<file path="src/rtl/hdmi_cmd_rx_if.sv">
// Stream bundle for the HDMI command receiver: deserializer words in, recovered commands out.
// The master side is the receiver (it sources the AXI-Stream); slave is the surrounding system.
interface hdmi_cmd_rx_if;
  logic [29:0] raw_data;
  logic [31:0] commands_tdata;
  logic        commands_tvalid;
  logic        commands_tready;
  logic [2:0]  lane_locked;
  logic        overflow;

  modport master (
    input  raw_data, commands_tready,
    output commands_tdata, commands_tvalid, lane_locked, overflow
  );
  modport slave (
    output raw_data, commands_tready,
    input  commands_tdata, commands_tvalid, lane_locked, overflow
  );
endinterface

</file>
<file path="src/rtl/hdmi_cmd_rx.sv">
// HDMI command receiver: per-lane word alignment on TMDS control tokens, then
// non-idle 30-bit commands queued into a small FIFO feeding an AXI-Stream master.
module hdmi_cmd_rx #(
  parameter int LOCK_COUNT   = 8,
  parameter int LOSS_TIMEOUT = 4096,
  parameter int FIFO_DEPTH   = 16
) (
  input  logic         clk_px,
  input  logic         resetn_async,
  hdmi_cmd_rx_if.master bus
);
  localparam int NUM_LANES = 3;
  localparam int VEC_W     = 10;
  localparam int AW        = $clog2(FIFO_DEPTH);
  localparam int HW        = $clog2(LOCK_COUNT + 1);
  localparam int IW        = $clog2(LOSS_TIMEOUT + 1);
  localparam logic [VEC_W-1:0] NOOP = 10'b1101010100;

  typedef enum logic {SEARCH, LOCKED} state_t;

  function automatic logic is_token(input logic [VEC_W-1:0] w);
    return w inside {10'b1101010100, 10'b0010101011, 10'b0101010100, 10'b1010101011};
  endfunction

  // Assert asynchronously, release two clocks later so all state leaves reset together.
  logic [1:0] rst_sync_q;
  logic       rst_n;
  always_ff @(posedge clk_px or negedge resetn_async) begin
    if (!resetn_async) rst_sync_q <= 2'b00;
    else               rst_sync_q <= {rst_sync_q[0], 1'b1};
  end
  assign rst_n = rst_sync_q[1];

  logic [NUM_LANES-1:0][VEC_W-1:0] sym;
  logic [NUM_LANES-1:0]            locked;

  for (genvar l = 0; l < NUM_LANES; l++) begin : g_lane
    logic [VEC_W-1:0]   raw_q, prev_q, sym_q, win;
    logic [2*VEC_W-1:0] hist;
    logic [3:0]         offset_q;
    logic [HW-1:0]      hit_q;
    logic [IW-1:0]      idle_q;
    state_t             state_q;
    logic               locked_q;

    assign hist = {raw_q, prev_q};
    assign win  = hist[offset_q +: VEC_W];

    always_ff @(posedge clk_px or negedge rst_n) begin
      if (!rst_n) begin
        raw_q    <= '0;
        prev_q   <= '0;
        sym_q    <= '0;
        offset_q <= '0;
        hit_q    <= '0;
        idle_q   <= '0;
        state_q  <= SEARCH;
        locked_q <= 1'b0;
      end else begin
        raw_q  <= bus.raw_data[l*VEC_W +: VEC_W];
        prev_q <= raw_q;
        sym_q  <= win;
        case (state_q)
          SEARCH: begin
            if (is_token(win)) begin
              if (hit_q == HW'(LOCK_COUNT - 1)) begin
                state_q  <= LOCKED;
                locked_q <= 1'b1;
                hit_q    <= '0;
                idle_q   <= '0;
              end else begin
                hit_q <= hit_q + 1'b1;
              end
            end else begin
              hit_q    <= '0;
              offset_q <= (offset_q == 4'd9) ? 4'd0 : offset_q + 4'd1;
            end
          end
          LOCKED: begin
            // Offset is frozen here; losing lock keeps it so a brief outage relocks fast.
            if (is_token(win)) begin
              idle_q <= '0;
            end else if (idle_q == IW'(LOSS_TIMEOUT - 1)) begin
              state_q  <= SEARCH;
              locked_q <= 1'b0;
              hit_q    <= '0;
              idle_q   <= '0;
            end else begin
              idle_q <= idle_q + 1'b1;
            end
          end
          default: state_q <= SEARCH;
        endcase
      end
    end

    assign sym[l]    = sym_q;
    assign locked[l] = locked_q;
  end

  // Output FIFO
  logic [31:0]   mem [FIFO_DEPTH];
  logic [AW-1:0] wp_q, rp_q;
  logic [AW:0]   cnt_q;
  logic          overflow_q;
  logic          empty, full, all_noop, wr_req, rd, wr;

  assign empty    = (cnt_q == '0);
  assign full     = (cnt_q == (AW+1)'(FIFO_DEPTH));
  assign all_noop = (sym == {NUM_LANES{NOOP}});
  assign wr_req   = (&locked) && !all_noop;
  assign rd       = !empty && bus.commands_tready;
  // A pop in the same cycle frees the slot, so a full FIFO still accepts.
  assign wr       = wr_req && (!full || rd);

  always_ff @(posedge clk_px or negedge rst_n) begin
    if (!rst_n) begin
      wp_q       <= '0;
      rp_q       <= '0;
      cnt_q      <= '0;
      overflow_q <= 1'b0;
    end else begin
      if (wr) wp_q <= wp_q + 1'b1;
      if (rd) rp_q <= rp_q + 1'b1;
      cnt_q <= cnt_q + (AW+1)'(wr) - (AW+1)'(rd);
      if (wr_req && !wr) overflow_q <= 1'b1;
    end
  end

  always_ff @(posedge clk_px) begin
    if (wr) mem[wp_q] <= {2'b00, sym};
  end

  assign bus.commands_tvalid = !empty;
  assign bus.commands_tdata  = empty ? 32'd0 : mem[rp_q];
  assign bus.lane_locked     = locked;
  assign bus.overflow        = overflow_q;
endmodule

</file>
<file path="src/flat_wrapper.sv">
// flat-port wrapper written by rule: the top's interface ports become plain ports
module hdmi_cmd_rx_flat 
#(
  parameter int LOCK_COUNT   = 8,
  parameter int LOSS_TIMEOUT = 4096,
  parameter int FIFO_DEPTH   = 16
)
  (clk_px, resetn_async, bus_raw_data, bus_commands_tready, bus_commands_tdata, bus_commands_tvalid, bus_lane_locked, bus_overflow);
  hdmi_cmd_rx_if bus_i ();
  input  logic clk_px;
  input  logic resetn_async;
  input wire logic [$bits(bus_i.raw_data)-1:0] bus_raw_data;
  input wire logic [$bits(bus_i.commands_tready)-1:0] bus_commands_tready;
  output wire logic [$bits(bus_i.commands_tdata)-1:0] bus_commands_tdata;
  output wire logic [$bits(bus_i.commands_tvalid)-1:0] bus_commands_tvalid;
  output wire logic [$bits(bus_i.lane_locked)-1:0] bus_lane_locked;
  output wire logic [$bits(bus_i.overflow)-1:0] bus_overflow;
  assign bus_i.raw_data = bus_raw_data;
  assign bus_i.commands_tready = bus_commands_tready;
  assign bus_commands_tdata = bus_i.commands_tdata;
  assign bus_commands_tvalid = bus_i.commands_tvalid;
  assign bus_lane_locked = bus_i.lane_locked;
  assign bus_overflow = bus_i.overflow;
  hdmi_cmd_rx #(.LOCK_COUNT(LOCK_COUNT), .LOSS_TIMEOUT(LOSS_TIMEOUT), .FIFO_DEPTH(FIFO_DEPTH)) u_core (.clk_px(clk_px), .resetn_async(resetn_async), .bus(bus_i));
endmodule
</file>
<file path="config.mk">
export PLATFORM = asap7
export DESIGN_NAME = hdmi_cmd_rx_flat
export DESIGN_NICKNAME = d
export VERILOG_FILES = /design/src/rtl/hdmi_cmd_rx_if.sv /design/src/rtl/hdmi_cmd_rx.sv /design/src/flat_wrapper.sv
export SDC_FILE = /design/constraint.sdc
export NUM_CORES = 1
export LEC_CHECK = 0
export ABC_AREA = 1
export BUFFER_PORTS_ARGS = -buffer_cell BUFx4_ASAP7_75t_R
export CAP_MARGIN = 30
export CORE_MARGIN = 1.5
export CORE_UTILIZATION = 50
export CORNER = BC
export CTS_BUF_LIST = BUFx16f_ASAP7_75t_R
export CTS_CLUSTER_DIAMETER = 40
export DETAILED_ROUTE_END_ITERATION = 10
export PLACE_DENSITY = 0.71
export SETUP_SLACK_MARGIN = 5.0
export SLEW_MARGIN = 10
export SYNTH_ARGS = -nofsm -noshare
export SYNTH_HDL_FRONTEND = slang
export SYNTH_SLANG_ARGS = --single-unit
</file>
<file path="constraint.sdc">
# times in ps, capacitances in fF
create_clock -name clk_px -period 350 [get_ports clk_px]
set_input_delay 70 -clock clk_px [delete_from_list [all_inputs] [get_ports clk_px]]
set_output_delay 70 -clock clk_px [all_outputs]
set_load 10 [all_outputs]
</file>
After elaboration in Yosys (flattened, before gate mapping)
Memories as Yosys holds them, arrays and structs flattened.
Cells that the tools add are included.
{"block": "totals", "mem_bits_rw": 480, "latchBits": 0, "register_bits": 175, "in_bits": 33, "n_memories": 1, "output_inout_bits": 37, "mem_bits_ro": 0, "word_cells": 179}
{"block": "classes", "multipliers": 0, "div": 0, "order_cmp": 0, "n_addsub": 13, "n_mux": 66, "shifts": 3, "n_reduce_logical": 26, "bitwise_logic": 6, "n_eq_ne": 35}
{"name": "u_core.mem", "words": 16, "word_bits": 30, "read_ports": 1, "rd_ports_with_merged_regs": 0, "wr": 1, "line": "hdmi_cmd_rx.sv:102", "text": "logic [31:0] mem [FIFO_DEPTH];"}
{"op": "$mux 13", "n": 12}
{"op": "$pmux 13 s2", "n": 3}
{"op": "$eq 10x10->1 const B", "n": 6}
{"op": "$mux 4", "n": 15}
{"op": "$shiftx 20x5->10", "n": 3}
{"op": "$add 13x1->13 const B", "n": 3}
{"op": "$eq 13x12->1 const B", "n": 3}
{"op": "$add 4x1->4 const B", "n": 8}
{"op": "$mux 32", "n": 1}
{"op": "$eq 10x8->1 const B", "n": 3}
{"op": "$eq 10x9->1 const B", "n": 3}
{"op": "$eq 30x30->1 const B", "n": 1}
{"op": "$mux 1", "n": 26}
{"op": "$pmux 4 s2", "n": 3}
{"op": "$reduce_and 2->1", "n": 9}
{"op": "$eq 4x3->1 const B", "n": 3}
{"op": "$eq 4x4->1 const B", "n": 3}
{"op": "$ne 2x1->1 const B", "n": 6}
{"op": "$ne 2x2->1 const B", "n": 6}
{"op": "$pmux 1 s2", "n": 6}
{"op": "$reduce_and 4->1", "n": 3}
{"op": "$reduce_bool 4->1", "n": 3}
{"op": "$not 1->1", "n": 6}
{"op": "$add 5x1->5", "n": 1}
{"op": "7 further kinds", "n": 13}

Longest topological paths before layout
Gate-level depths: netlist of run 1.
{"block": "logic_depth", "word_depth": 7, "ltp_mapped": 17}

Worst setup path after synthesis of run 1
OpenSTA, ideal clock, no wires.
{"block": "synth_timing", "kind": "register to register", "startpoint": "register u_core.g_lane[2].offset_q[0]", "endpoint": "register u_core.g_lane[2].idle_q[6]", "arrival_ps": 280.4, "setup_ps": 15.5, "required_ps": 334.5, "setup_slack_ps": 54.1, "stages_incl_launch_ff": 18, "path_cell_list": "DFFASRHQNx1 INVx4 BUFx12f NAND2x2 NAND2x2 NAND2x1 AOI21x1 NOR2x1 INVx1 AOI21x1 NAND2x1 NOR2x1 NAND2x1 NOR2x1 NOR2x2 OAI21x1 BUFx6f OAI21x1"}
{"block": "synth_via", "elab_chain_cells": 5}
{"item": "start, declared", "line": "hdmi_cmd_rx.sv:40", "text": "logic [3:0] offset_q;"}
{"item": "start signal, assigned", "line": "hdmi_cmd_rx.sv:76", "text": "offset_q <= (offset_q == 4'd9) ? 4'd0 : offset_q + 4'd1;"}
{"item": "$shiftx 20x5->10 *", "line": "hdmi_cmd_rx.sv:47", "text": "assign win = hist[offset_q +: VEC_W];"}
{"item": "$eq 10x10->1 (tied with other cells)", "line": "hdmi_cmd_rx.sv:22", "text": "return w inside {10'b1101010100, 10'b0010101011, 10'b0101010100, 10'b1010101011};"}
{"item": "$reduce_bool 4->1 *", "line": "hdmi_cmd_rx.sv:22"}
{"item": "$mux 13 / $ne 2x1->1 (equally long branches)"}
{"item": "$pmux 13 s2 / $reduce_and 2->1 (equally long branches)"}
{"item": "end signal, assigned", "line": "hdmi_cmd_rx.sv:89", "text": "idle_q <= idle_q + 1'b1;"}
{"item": "end, declared", "line": "hdmi_cmd_rx.sv:42", "text": "logic [IW-1:0] idle_q;"}
Mark *: on every way between the ends. The rest lies on a longest branch, timed or not.
A chain may end at the register's enable or synchronous reset.

Worst setup path in the final report of run 1
{"block": "layout_timing", "startpoint": "register u_core.g_lane[0].offset_q[0]", "endpoint": "register u_core.g_lane[0].idle_q[1]"}
{"block": "layout_via", "elab_chain_cells": 5}
{"item": "start, declared", "line": "hdmi_cmd_rx.sv:40"}
{"item": "start signal, assigned", "line": "hdmi_cmd_rx.sv:76"}
{"item": "$shiftx 20x5->10 *", "line": "hdmi_cmd_rx.sv:47"}
{"item": "net u_core.g_lane[0].win[6]", "line": "hdmi_cmd_rx.sv:38", "text": "logic [VEC_W-1:0] raw_q, prev_q, sym_q, win;"}
{"item": "$eq 10x10->1 (tied with other cells)", "line": "hdmi_cmd_rx.sv:22"}
{"item": "$reduce_bool 4->1 *", "line": "hdmi_cmd_rx.sv:22"}
{"item": "$mux 13 / $ne 2x1->1 (equally long branches)"}
{"item": "$pmux 13 s2 / $reduce_and 2->1 (equally long branches)"}
{"item": "end signal, assigned", "line": "hdmi_cmd_rx.sv:89"}
{"item": "end, declared", "line": "hdmi_cmd_rx.sv:42"}
The timed path passes the listed nets; every way through them passes the cells marked *.

==> metrics.md, run 1 <==
| Metric | Value |
|---|---|
| Final setup margin | `-24.4 ps` |
| Clk pwr share | `18.4%` |
| Worst-Margin Slew | `204 ps` |
| Final Hold Fails | `0` |
| Largest net degree at the start of global routing | `85` |
| GRT Residual Overflow | `0` |
| Syn Area/Cell | `0.130 µm²` |
| GR Layer Usage M3 | `23.6%` |
| YS warnings | `1` |
| Worst Path Required | `399 ps` |
| Initial Util | `50.4%` |
| Failing checks | `setup timing` |
| Worst skew pair latency | `67 ps` |
| Overall Power | `11.7 mW` |
| Max incr delay on CP | `54 ps` |
| Layout Cell Area excl Fill | `599 µm²` |
| Crit path cell chain | `BUFx24 -> NAND2x1 -> AO21x1 -> AOI21x1 -> OAI21x1 -> NOR2x2 -> INVx1 -> NOR2x1 -> NAND2x1 -> NAND2x2 -> AOI21x1 -> INVx3 -> OAI21x1` |
| P_int | `6.30 mW` |
| Routed WL per cell | `2.62 µm` |
| Sequential area share after synthesis | `36.9%` |
| Residual DRC | `0` |
| First-pass GRT wire length | `18,900 µm` |
| Layout cell share with drive strength beyond 1 | `12.3%` |
| Root Driver | `BUFx16f` |
| Fin Clk Skew | `7.89 ps` |
| N_diodes | `0` |
| Cell family with most CP delay | `simple AND/OR/NAND/NOR gates` |
| Die area | `1330 µm²` |
| Cell Pwr Density | `19,500 nW/µm²` |
| Area Overhead vs Synth | `7.20%` |
| Crit Path Max Fanout | `46` |
| Critical path launch point type | `flop` |
| Area of the multi-input gates | `299 µm²` |
| Worst-path clk slew | `15 ps` |
| GP Congestion | `0.583` |
| Final number of max-transition violations | `0` |
| Pleak | `353 nW` |
| Core Area | `1110 µm²` |
| RSZ-0062 raised after global routing | `true` |
| CTS tree | `done` |
| Vias in the first global route | `33,400` |
| Status | `finished, violations left` |
| Crit path kind | `reg -> reg` |
| CP Buf/Inv Count | `3` |
| # setup viols final | `52` |
| Final worst path period share | `107%` |
| Seq pwr share | `25.4%` |
| Post-Route WL | `12,500 µm` |
| GRT M2 Usage | `27.1%` |
| IO Port Bufs | `67` |
| Die Width | `36.4 µm` |
| Hold crit path type | `in -> async` |
| CTS Buffer Depth | `3` |
| # fillers | `5,653` |
| Dpl cell area | `574 µm²` |
| Antenna viol nets, final | `0` |
| 1st-iter DRT viols | `865` |
| Comb power frac | `56.2%` |
| Grt peak-use layer | `M2` |
| M4 Use GR | `1.91%` |
| Avg Vias per Cell | `7.98` |
| Maxcap violations | `0` |
| Cell area after synthesis | `559 µm²` |
| CTS Buf Count | `36` |
| Slowest-stage cell, CP | `DFFASRHQNx1` |
| GRT Resource Usage Total | `11.2%` |
| Htree depth | `2` |
| Post-layout nets | `4,480` |
| Arrival @ worst endpoint | `424 ps` |
| Drt pass-1 iters | `4` |
| Flops & latches, synth | `655` |
| I/O pin total | `70` |
| Crit end category | `flop` |
| # rows | `123` |
| FF-to-FF path depth | `13` |
| VDD IR max | `0.0109 V` |
| Vias | `38,100` |
| Clock sink count | `655` |
| Slew headroom | `36.2%` |
| Net Sw Frac | `46.0%` |
| Total stage count of the critical path | `13` |
| Distinct cells, synth | `43` |
| Die Height | `36.4 µm` |
| Detailed placement HPWL | `7870 µm` |
| Seq. cell area | `206 µm²` |
| Mapped Cells | `4,291` |
| Fmax achieved | `2.67 GHz` |
| Final min period | `374 ps` |
| Sw power | `5.37 mW` |
[power groups by stage]
stage	clock (mW)	combinational [mW]	sequential, mW
global route	2.24	6.77	2.96
detailed placement	0	6.05	3.05
global placement	0	6.05	3.05
floorplan	0	5.17	2.99
CTS	2.16	6.46	2.96
finish	2.15	6.56	2.96
[state kept, by name (all words and copies together) (netlist names), 5 cells and up]
signal                  flops
u_core.g_lane.sym_q        30
u_core.g_lane.idle_q       39
u_core.g_lane.raw_q        30
u_core.g_lane.prev_q       30
u_core.g_lane.offset_q     12
u_core.mem                480
u_core.cnt_q                5
u_core.g_lane.hit_q        12
[logic make-up after synthesis]
kind of cell	after synthesis	synth area share (%)
flops	655	36.9
other cells	2	0.0157
fa+ha+maj	1	0.0365
compound gates	1468	29.5
simple gates	1161	22.3
xor+xnor	48	1.38
buf+inv	956	9.83
[path summary, 6_finish.rpt]
check / slack, ps / to / from
worst max-delay path: -24 / u_core.g_lane[0].idle_q[1] / u_core.g_lane[0].offset_q[0]
worst min-delay path: 9 / u_core.rst_sync_q[0] / resetn_async
worst max register to register: -24 / u_core.g_lane[0].idle_q[1] / u_core.g_lane[0].offset_q[0]
worst min register to register: 31 / u_core.rst_sync_q[1] / u_core.rst_sync_q[0]
max in group asynchronous: 173 / u_core.g_lane[1].idle_q[10] / u_core.rst_sync_q[1]
min in group clk_px: 18 / u_core.g_lane[0].raw_q[2] / bus_raw_data[2]
[through the flow]
stage	std cells	TNS [ps]	setup slack, ps	utilization, %	hold WS [ps]
2_1_floorplan	4467	0	54.1	-	30.8
3_3_place_gp	4660	0	29.5	51.8	31.5
6_report	4779	-644	-24.4	54.0	8.58
5_1_grt	4779	-566	-23.2	54.0	3.54
4_1_cts	4771	-131	-8.24	53.9	0.330
3_5_place_dp	4660	0	28.0	51.8	31.8
[worst register-to-register path, stage by stage, from the launching register on]
cell,delay [ps]
DFFASRHQNx1,54
BUFx24,28
NAND2x1,87
AO21x1,25
AOI21x1,12
OAI21x1,24
NOR2x2,16
INVx1,10
NOR2x1,10
NAND2x1,14
NAND2x2,13
AOI21x1,25
INVx3,23
OAI21x1,16
[routing by layer]
layer  vias to the layer above  share of wire [%]  wire, µm
M1                       14200                  -         -
M2                       21500                 37      4680
M3                        2228                 50      6330
M4                         197                 10      1290
M5                           2                1.8       227
M6                           0              0.016         2
M7                           -                  0         0
[cell type report]
class | instances | area share, %
Clock buffer | 41 | 2.20
Clock inverter | 22 | 0.297
Inverter | 608 | 4.53
Multi-Input combinational cell | 2678 | 49.9
Sequential cell | 655 | 34.5
Tap cell | 308 | 1.50
Tie cell | 178 | 1.30
Timing Repair Buffer | 289 | 5.86
[cells in the final DEF, fill, tap and decap left out, types with 112 or more instances in the layout]
cell,Yosys,routed
DFFHQNx1,480,480
NAND2x1,542,532
AO21x1,447,447
DFFASRHQNx1,175,175
TIEHIx1,1,176
NAND3x1,278,278
AOI21x1,193,193
INVx1,595,595
OAI21x1,590,590
AO221x1,112,112
NOR2x1,234,226
[what timing repair did]
action,4_1_cts,5_1_grt
gates cloned,9,4
hold buffers,31,0
resized for setup,104,14
pin swaps,26,33
endpoints found under the hold margin,32,0
setup buffers,8,4
endpoints found under the setup margin,30,41
[synth_stat cells (all sizes together)]
cell type	number	area [µm²]
AND5	1	0.117
AOI221	38	7.76
AOI21	193	22.5
OA21	41	4.18
OR4	10	1.02
XNOR2	8	1.28
AND4	3	0.306
AO21	447	39.1
NOR2	243	21.8
AND3	26	2.27
OA211	30	3.50
FA	1	0.204
NAND3	278	44.6
NOR3	15	2.41
XOR2	40	6.42
INV	608	26.9
AO31	1	0.233
OAI22	13	1.90
DFFHQN	480	140
TIELO	1	0.0437
OR2	4	0.350
NAND2	558	49.7
TIEHI	1	0.0437
AO22	3	0.394
BUF	348	28.0
AO221	112	16.3
DFFASRHQN	175	66.3
AND2	15	1.31
OAI21	590	68.8
OR3	5	0.437
OR5	3	0.350
(Power assumes the default switching activity.)
==> run 2: changes to the inputs <==
--- a/config.mk
+++ b/config.mk
@@ -16,3 +16,3 @@
 export DETAILED_ROUTE_END_ITERATION = 10
-export PLACE_DENSITY = 0.71
+export PLACE_DENSITY = 0.68
 export SETUP_SLACK_MARGIN = 5.0
==> constraint.sdc (replaced) <==
# times in ps, capacitances in fF
create_clock -name clk_px -period 360 [get_ports clk_px]
set_input_delay 108 -clock clk_px [delete_from_list [all_inputs] [get_ports clk_px]]
set_output_delay 108 -clock clk_px [all_outputs]
set_load 10 [all_outputs]
==> run 2 against run 1 <==
The run still ends with setup timing unresolved; sequential power decreased by 3%; final area barely moved; setup slack worse by 14 ps; critical path depth decreased by 5; core utilization barely moved; combinational power decreased by 2%; sequential share of layout area is essentially flat; power decreased by 2.0%; register-to-register slack gained 44 ps; first-iteration DRC count down 2.3%; largest cell class unchanged.
==> metrics.md, run 2 (synthesis results as in run 1) <==
| Metric | Value |
|---|---|
| Status | `finished, violations left` |
| Failing checks | `setup timing` |
| Avg Vias per Cell | `7.97` |
| Top Registers | `u_core.mem x480, u_core.g_lane.idle_q x39` |
| Die area | `1330 µm²` |
| Fin Clk Skew | `7.85 ps` |
| Root Driver | `BUFx16f` |
| Worst-Margin Slew | `215 ps` |
| Place WS | `14.2 ps` |
| GP Congestion | `0.589` |
| Critical path launch point type | `flop` |
| Hold Slack | `30.9 ps` |
| Slowest-stage cell, CP | `DFFASRHQNx1` |
| IO Port Bufs | `67` |
| Slew headroom | `32.7%` |
| Most frequent cells in the layout | `OAI21x1, INVx1, NAND2x1` |
| Layout Cell Area excl Fill | `599 µm²` |
| RSZ-0062 raised after global routing | `true` |
| CTS Buffer Depth | `3` |
| Layout cell share with drive strength beyond 1 | `12.1%` |
| Die Width | `36.4 µm` |
| Final setup margin | `-38.5 ps` |
| Arrival @ worst endpoint | `290 ps` |
| Most used cell, CP | `BUFx6f` |
| Final worst path period share | `111%` |
| Largest net degree at the start of global routing | `73` |
| Vias in the first global route | `33,400` |
| Worst Path Required | `252 ps` |
| Worst R2R End | `u_core.g_lane[1].idle_q[2]` |
| CTS Hold Bufs | `0` |
| Hold Path Cell Cnt | `1` |
| # setup viols final | `30` |
| Post-Route WL | `12,800 µm` |
| First-pass GRT wire length | `19,300 µm` |
| Vias | `38,000` |
| GRT Residual Overflow | `0` |
| Initial Util | `50.4%` |
| # rows | `123` |
| Worst Hold End | `u_core.rst_sync_q[1]` |
| Pleak | `353 nW` |
| Maxcap violations | `0` |
| Clock sink count | `655` |
| Area Overhead vs Synth | `7.20%` |
| CTS tree | `done` |
| Most common cell after layout, fill and taps aside | `OAI21x1` |
| Detailed placement HPWL | `8170 µm` |
| Worst R2R Setup Slack | `20 ps` |
| Routed WL per cell | `2.69 µm` |
| Crit Path Max Fanout | `40` |
| Drt pass-1 iters | `4` |
| Final min period | `398 ps` |
| Core Area | `1110 µm²` |
| FF-to-FF path depth | `13` |
| Htree depth | `2` |
| GRT Resource Usage Total | `11.5%` |
| Largest register FFs | `480` |
| Fmax achieved | `2.51 GHz` |
| VDD IR max | `0.0121 V` |
| Crit path cell chain | `BUFx6f -> NOR2x2 -> BUFx16f -> NAND2x1 -> OA211x2 -> AO221x1 -> AOI21x1 -> BUFx6f` |
| 1st-iter DRT viols | `845` |
| Worst-path clk slew | `17 ps` |
| Hold crit path type | `reg -> reg` |
| Die Height | `36.4 µm` |
| Hold Path Origin | `u_core.rst_sync_q[0]` |
| CTS Buf Count | `37` |
| Max incr delay on CP | `48 ps` |
| I/O pin total | `70` |
| Worst skew pair latency | `66 ps` |
| Crit end category | `output port` |
| Antenna viol nets, final | `0` |
| Residual DRC | `0` |
| Cell Pwr Density | `19,100 nW/µm²` |
| Final Hold Fails | `0` |
| Crit path kind | `reg -> out` |
| Final number of max-transition violations | `0` |
| Post-layout nets | `4,467` |
| Dpl cell area | `575 µm²` |
| Overall Power | `11.4 mW` |
| N_diodes | `0` |
| Largest Register | `u_core.mem` |
| Reg-to-reg startpoint | `u_core.g_lane[1].offset_q[0]` |
-- run 2: cell count changes in the layout (fill, tap and decap cells not counted), sizes merged --
| cell | previous run | this run |
|---|---|---|
| BUF | 330 | 317 |
| INV | 629 | 633 |
| CKINVDC | 1 | 0 |
| NOR2 | 243 | 244 |
-- run 2: worst max-delay path by stage --
stage / endpoint / slack, ps / cells past startpoint / from
floorplan: bus_commands_tdata[16] / 34 / 7 / u_core.rp_q[0]
CTS: bus_commands_tdata[10] / -39 / 8 / u_core.rp_q[0]
detailed placement: bus_commands_tdata[21] / 14 / 8 / u_core.rp_q[0]
global route: bus_commands_tdata[14] / -45 / 8 / u_core.rp_q[0]
global placement: bus_commands_tdata[21] / 15 / 8 / u_core.rp_q[0]
finish: bus_commands_tdata[20] / -38 / 8 / u_core.rp_q[0]
-- run 2: metrics by stage --
step | utilization (%) | instances | TNS, ps
global placement | 51.9 | 4669 | 0
finish | 54.0 | 4770 | -965
global route | 54.0 | 4770 | -1216
CTS | 53.9 | 4764 | -1019
floorplan | - | 4467 | 0
detailed placement | 51.9 | 4669 | 0
-- run 2: per-layer routing --
metal | up-vias | global-route usage (%) | routed length (µm)
M7 | - | 0 | 0
M6 | 0 | 0 | 0
M5 | 0 | 1.46 | 224
M4 | 175 | 2.25 | 1400
M3 | 2239 | 23.7 | 6390
M2 | 21400 | 28.2 | 4830
M1 | 14200 | - | -
-- run 2: worst max-delay path, delay by kind of cell (launching register included) --
family | cells | cell delay [ps]
AO/OA/AOI/OAI | 3 | 63
buffers and inverters | 3 | 61
flip-flops | 1 | 48
AND/OR/NAND/NOR | 2 | 26
-- run 2: timing repair --
action,4_1_cts,5_1_grt
pin swaps,31,20
cloned,18,1
setup buffers,9,5
gates resized for setup,105,21
endpoints found under the setup margin,31,42
-- run 2: cell type report --
cell class / instances / area, µm²
clock buffer: 43 / 13.8
clock inverter: 25 / 1.78
fill: 5633 / 509
inverter: 608 / 27.2
multi-input combinational: 2679 / 299
sequential: 655 / 206
tap: 308 / 8.98
tie: 178 / 7.79
timing repair buffer: 274 / 34.4
-- run 2: where the power goes --
group | switching (mW) | leakage, nW | internal [mW]
Sequential | 0.122 | 93.1 | 2.75
Clock | 1.05 | 15.2 | 1.12
Combinational | 4.06 | 245 | 2.33
==> run 3: changes to the inputs <==
MAX_ROUTING_LAYER = M5   (was not set)
==> run 3 against run 2 <==
The flow still finishes with violations (setup timing); critical endpoint is now bus_commands_tdata[4]; die area stayed put; clock power hardly changed; largest cell class unchanged; final area hardly changed; hold slack better by 0.34 ps; first-iteration DRC count is 1.3% lower; register-to-register slack worse by 2 ps; combinational power hardly changed.
==> metrics.md, run 3 (synthesis results as in run 1) <==
| Metric | Value |
|---|---|
| Seq. cell area | `206 µm²` |
| 1st-iter DRT viols | `834` |
| GRT Resource Usage Total | `14.3%` |
| IO Port Bufs | `67` |
| Worst R2R Setup Slack | `18 ps` |
| GRT Residual Overflow | `0` |
| End of the critical path | `bus_commands_tdata[4]` |
| Vias | `37,900` |
| N_diodes | `0` |
| Worst-path clk slew | `23 ps` |
| Die Width | `36.4 µm` |
| Layout cell share with drive strength beyond 1 | `12.3%` |
| Largest Register | `u_core.mem` |
| Avg Vias per Cell | `7.93` |
| Top Registers | `u_core.mem x480, u_core.g_lane.idle_q x39` |
| Area of the multi-input gates | `299 µm²` |
| Post-layout nets | `4,471` |
| Pleak | `352 nW` |
| Slew headroom | `10.9%` |
| Most frequent cells in the layout | `INVx1, OAI21x1, NAND2x1` |
| CTS Buffer Depth | `3` |
| Die Height | `36.4 µm` |
| Vias in the first global route | `33,200` |
| Final number of max-transition violations | `0` |
| Crit end category | `output port` |
| VDD IR max | `0.0113 V` |
| Maxcap violations | `0` |
| Worst-Margin Slew | `285 ps` |
| Overall Power | `11.4 mW` |
| Worst Path Required | `252 ps` |
| Initial Util | `50.4%` |
| Cell Pwr Density | `19,100 nW/µm²` |
| Critical path launch point type | `flop` |
| Arrival @ worst endpoint | `291 ps` |
| Area Overhead vs Synth | `7.25%` |
| CTS tree | `done` |
| FF-to-FF path depth | `13` |
| Htree depth | `2` |
| Clock sink count | `655` |
| # fillers | `5,643` |
| # rows | `123` |
| CTS Buf Count | `37` |
| GP Congestion | `0.630` |
| I/O pin total | `70` |
| Fin Clk Skew | `8.68 ps` |
| RSZ-0062 raised after global routing | `true` |
| Routed WL per cell | `2.64 µm` |
| Hold crit path type | `reg -> reg` |
| Largest net degree at the start of global routing | `82` |
| Post-Route WL | `12,600 µm` |
| Root Driver | `BUFx16f` |
| Detailed placement HPWL | `8210 µm` |
| Setup crit start | `u_core.rp_q[0]` |
| Status | `finished, violations left` |
| First-pass GRT wire length | `18,800 µm` |
| Final min period | `399 ps` |
| Worst R2R End | `u_core.g_lane[0].idle_q[3]` |
| Final worst path period share | `111%` |
| Crit path kind | `reg -> out` |
| Reg-to-reg startpoint | `u_core.g_lane[0].offset_q[0]` |
| # setup viols final | `30` |
| Antenna viol nets, final | `0` |
| Crit Path Max Fanout | `15` |
| Final Hold Fails | `0` |
| Layout Utilization | `54.1%` |
| Core Area | `1110 µm²` |
| Worst skew pair latency | `67 ps` |
| Fmax achieved | `2.50 GHz` |
| Failing checks | `setup timing` |
| Die area | `1330 µm²` |
| Final setup margin | `-39.4 ps` |
| Place WS | `18.6 ps` |
| Residual DRC | `0` |
| Largest register FFs | `480` |
| Drt pass-1 iters | `4` |
-- run 3: cell types whose count changed in the layout (fill, tap and decap cells not counted), moves of 3 or more --
cell and change:
NAND2x2 +3, BUFx3 +7, BUFx24 -3, INVx5 +4, BUFx16f -4, NAND2x1 -3
INVx2 -5, BUFx12f +7, BUFx6f -8
-- run 3: final cells by class --
| type | count | share of cell area, % |
|---|---|---|
| Multi-Input combinational cell | 2678 | 49.8 |
| Sequential cell | 655 | 34.4 |
| Timing Repair Buffer | 279 | 5.70 |
| Inverter | 608 | 4.53 |
| Clock buffer | 41 | 2.20 |
| Tap cell | 308 | 1.50 |
| Tie cell | 178 | 1.30 |
| Clock inverter | 27 | 0.487 |
-- run 3: per-stage QoR --
| stage | cell area [µm²] | setup TNS [ps] | hold WS [ps] | std cells |
|---|---|---|---|---|
| 2_1_floorplan | 566 | 0 | 30.8 | 4467 |
| 3_3_place_gp | 574 | 0 | 31.2 | 4671 |
| 3_5_place_dp | 574 | 0 | 31.5 | 4671 |
| 4_1_cts | 593 | -1021 | 25.8 | 4745 |
| 5_1_grt | 599 | -1106 | 29.9 | 4774 |
| 6_report | 599 | -996 | 31.3 | 4774 |
-- run 3: power breakdown --
group	internal, mW	switching (mW)
Clock	1.08	1.08
Sequential	2.75	0.118
Combinational	2.34	4.08
Total	6.18	5.27
-- run 3: how the worst min path moves through the flow --
stage	depth (start not counted)	slack [ps]	from	to
2_1_floorplan	1	31	u_core.rst_sync_q[0]	u_core.rst_sync_q[1]
3_3_place_gp	1	31	u_core.rst_sync_q[0]	u_core.rst_sync_q[1]
3_5_place_dp	1	31	u_core.rst_sync_q[0]	u_core.rst_sync_q[1]
4_1_cts	1	26	resetn_async	u_core.rst_sync_q[0]
5_1_grt	1	30	resetn_async	u_core.rst_sync_q[0]
6_report	1	31	u_core.rst_sync_q[0]	u_core.rst_sync_q[1]
-- run 3: critical path, cell delays in order, from the launching register on --
cell	delay (ps)
DFFASRHQNx1	46
BUFx3	19
INVx4	8
NOR2x2	19
BUFx6f	22
BUFx12f	17
AO221x1	24
INVx1	6
AO221x1	19
AOI21x1	12
BUFx6f	20
-- run 3: timing repair --
| action | CTS | global route |
|---|---|---|
| hold buffers | 0 | 0 |
| pin swaps | 8 | 38 |
| cloned | 1 | 14 |
| setup buffers | 5 | 15 |
| endpoints found under the setup margin | 31 | 42 |
| gates resized for setup | 82 | 69 |
-- run 3: per-layer routing --
metal	wire, µm	global-route usage [%]	vias up
M4	1130	1.48	142
M6	0	-	0
M3	6350	22.9	2015
M7	0	-	-
M2	4910	27.4	21500
M5	220	1.61	0
M1	-	-	14200
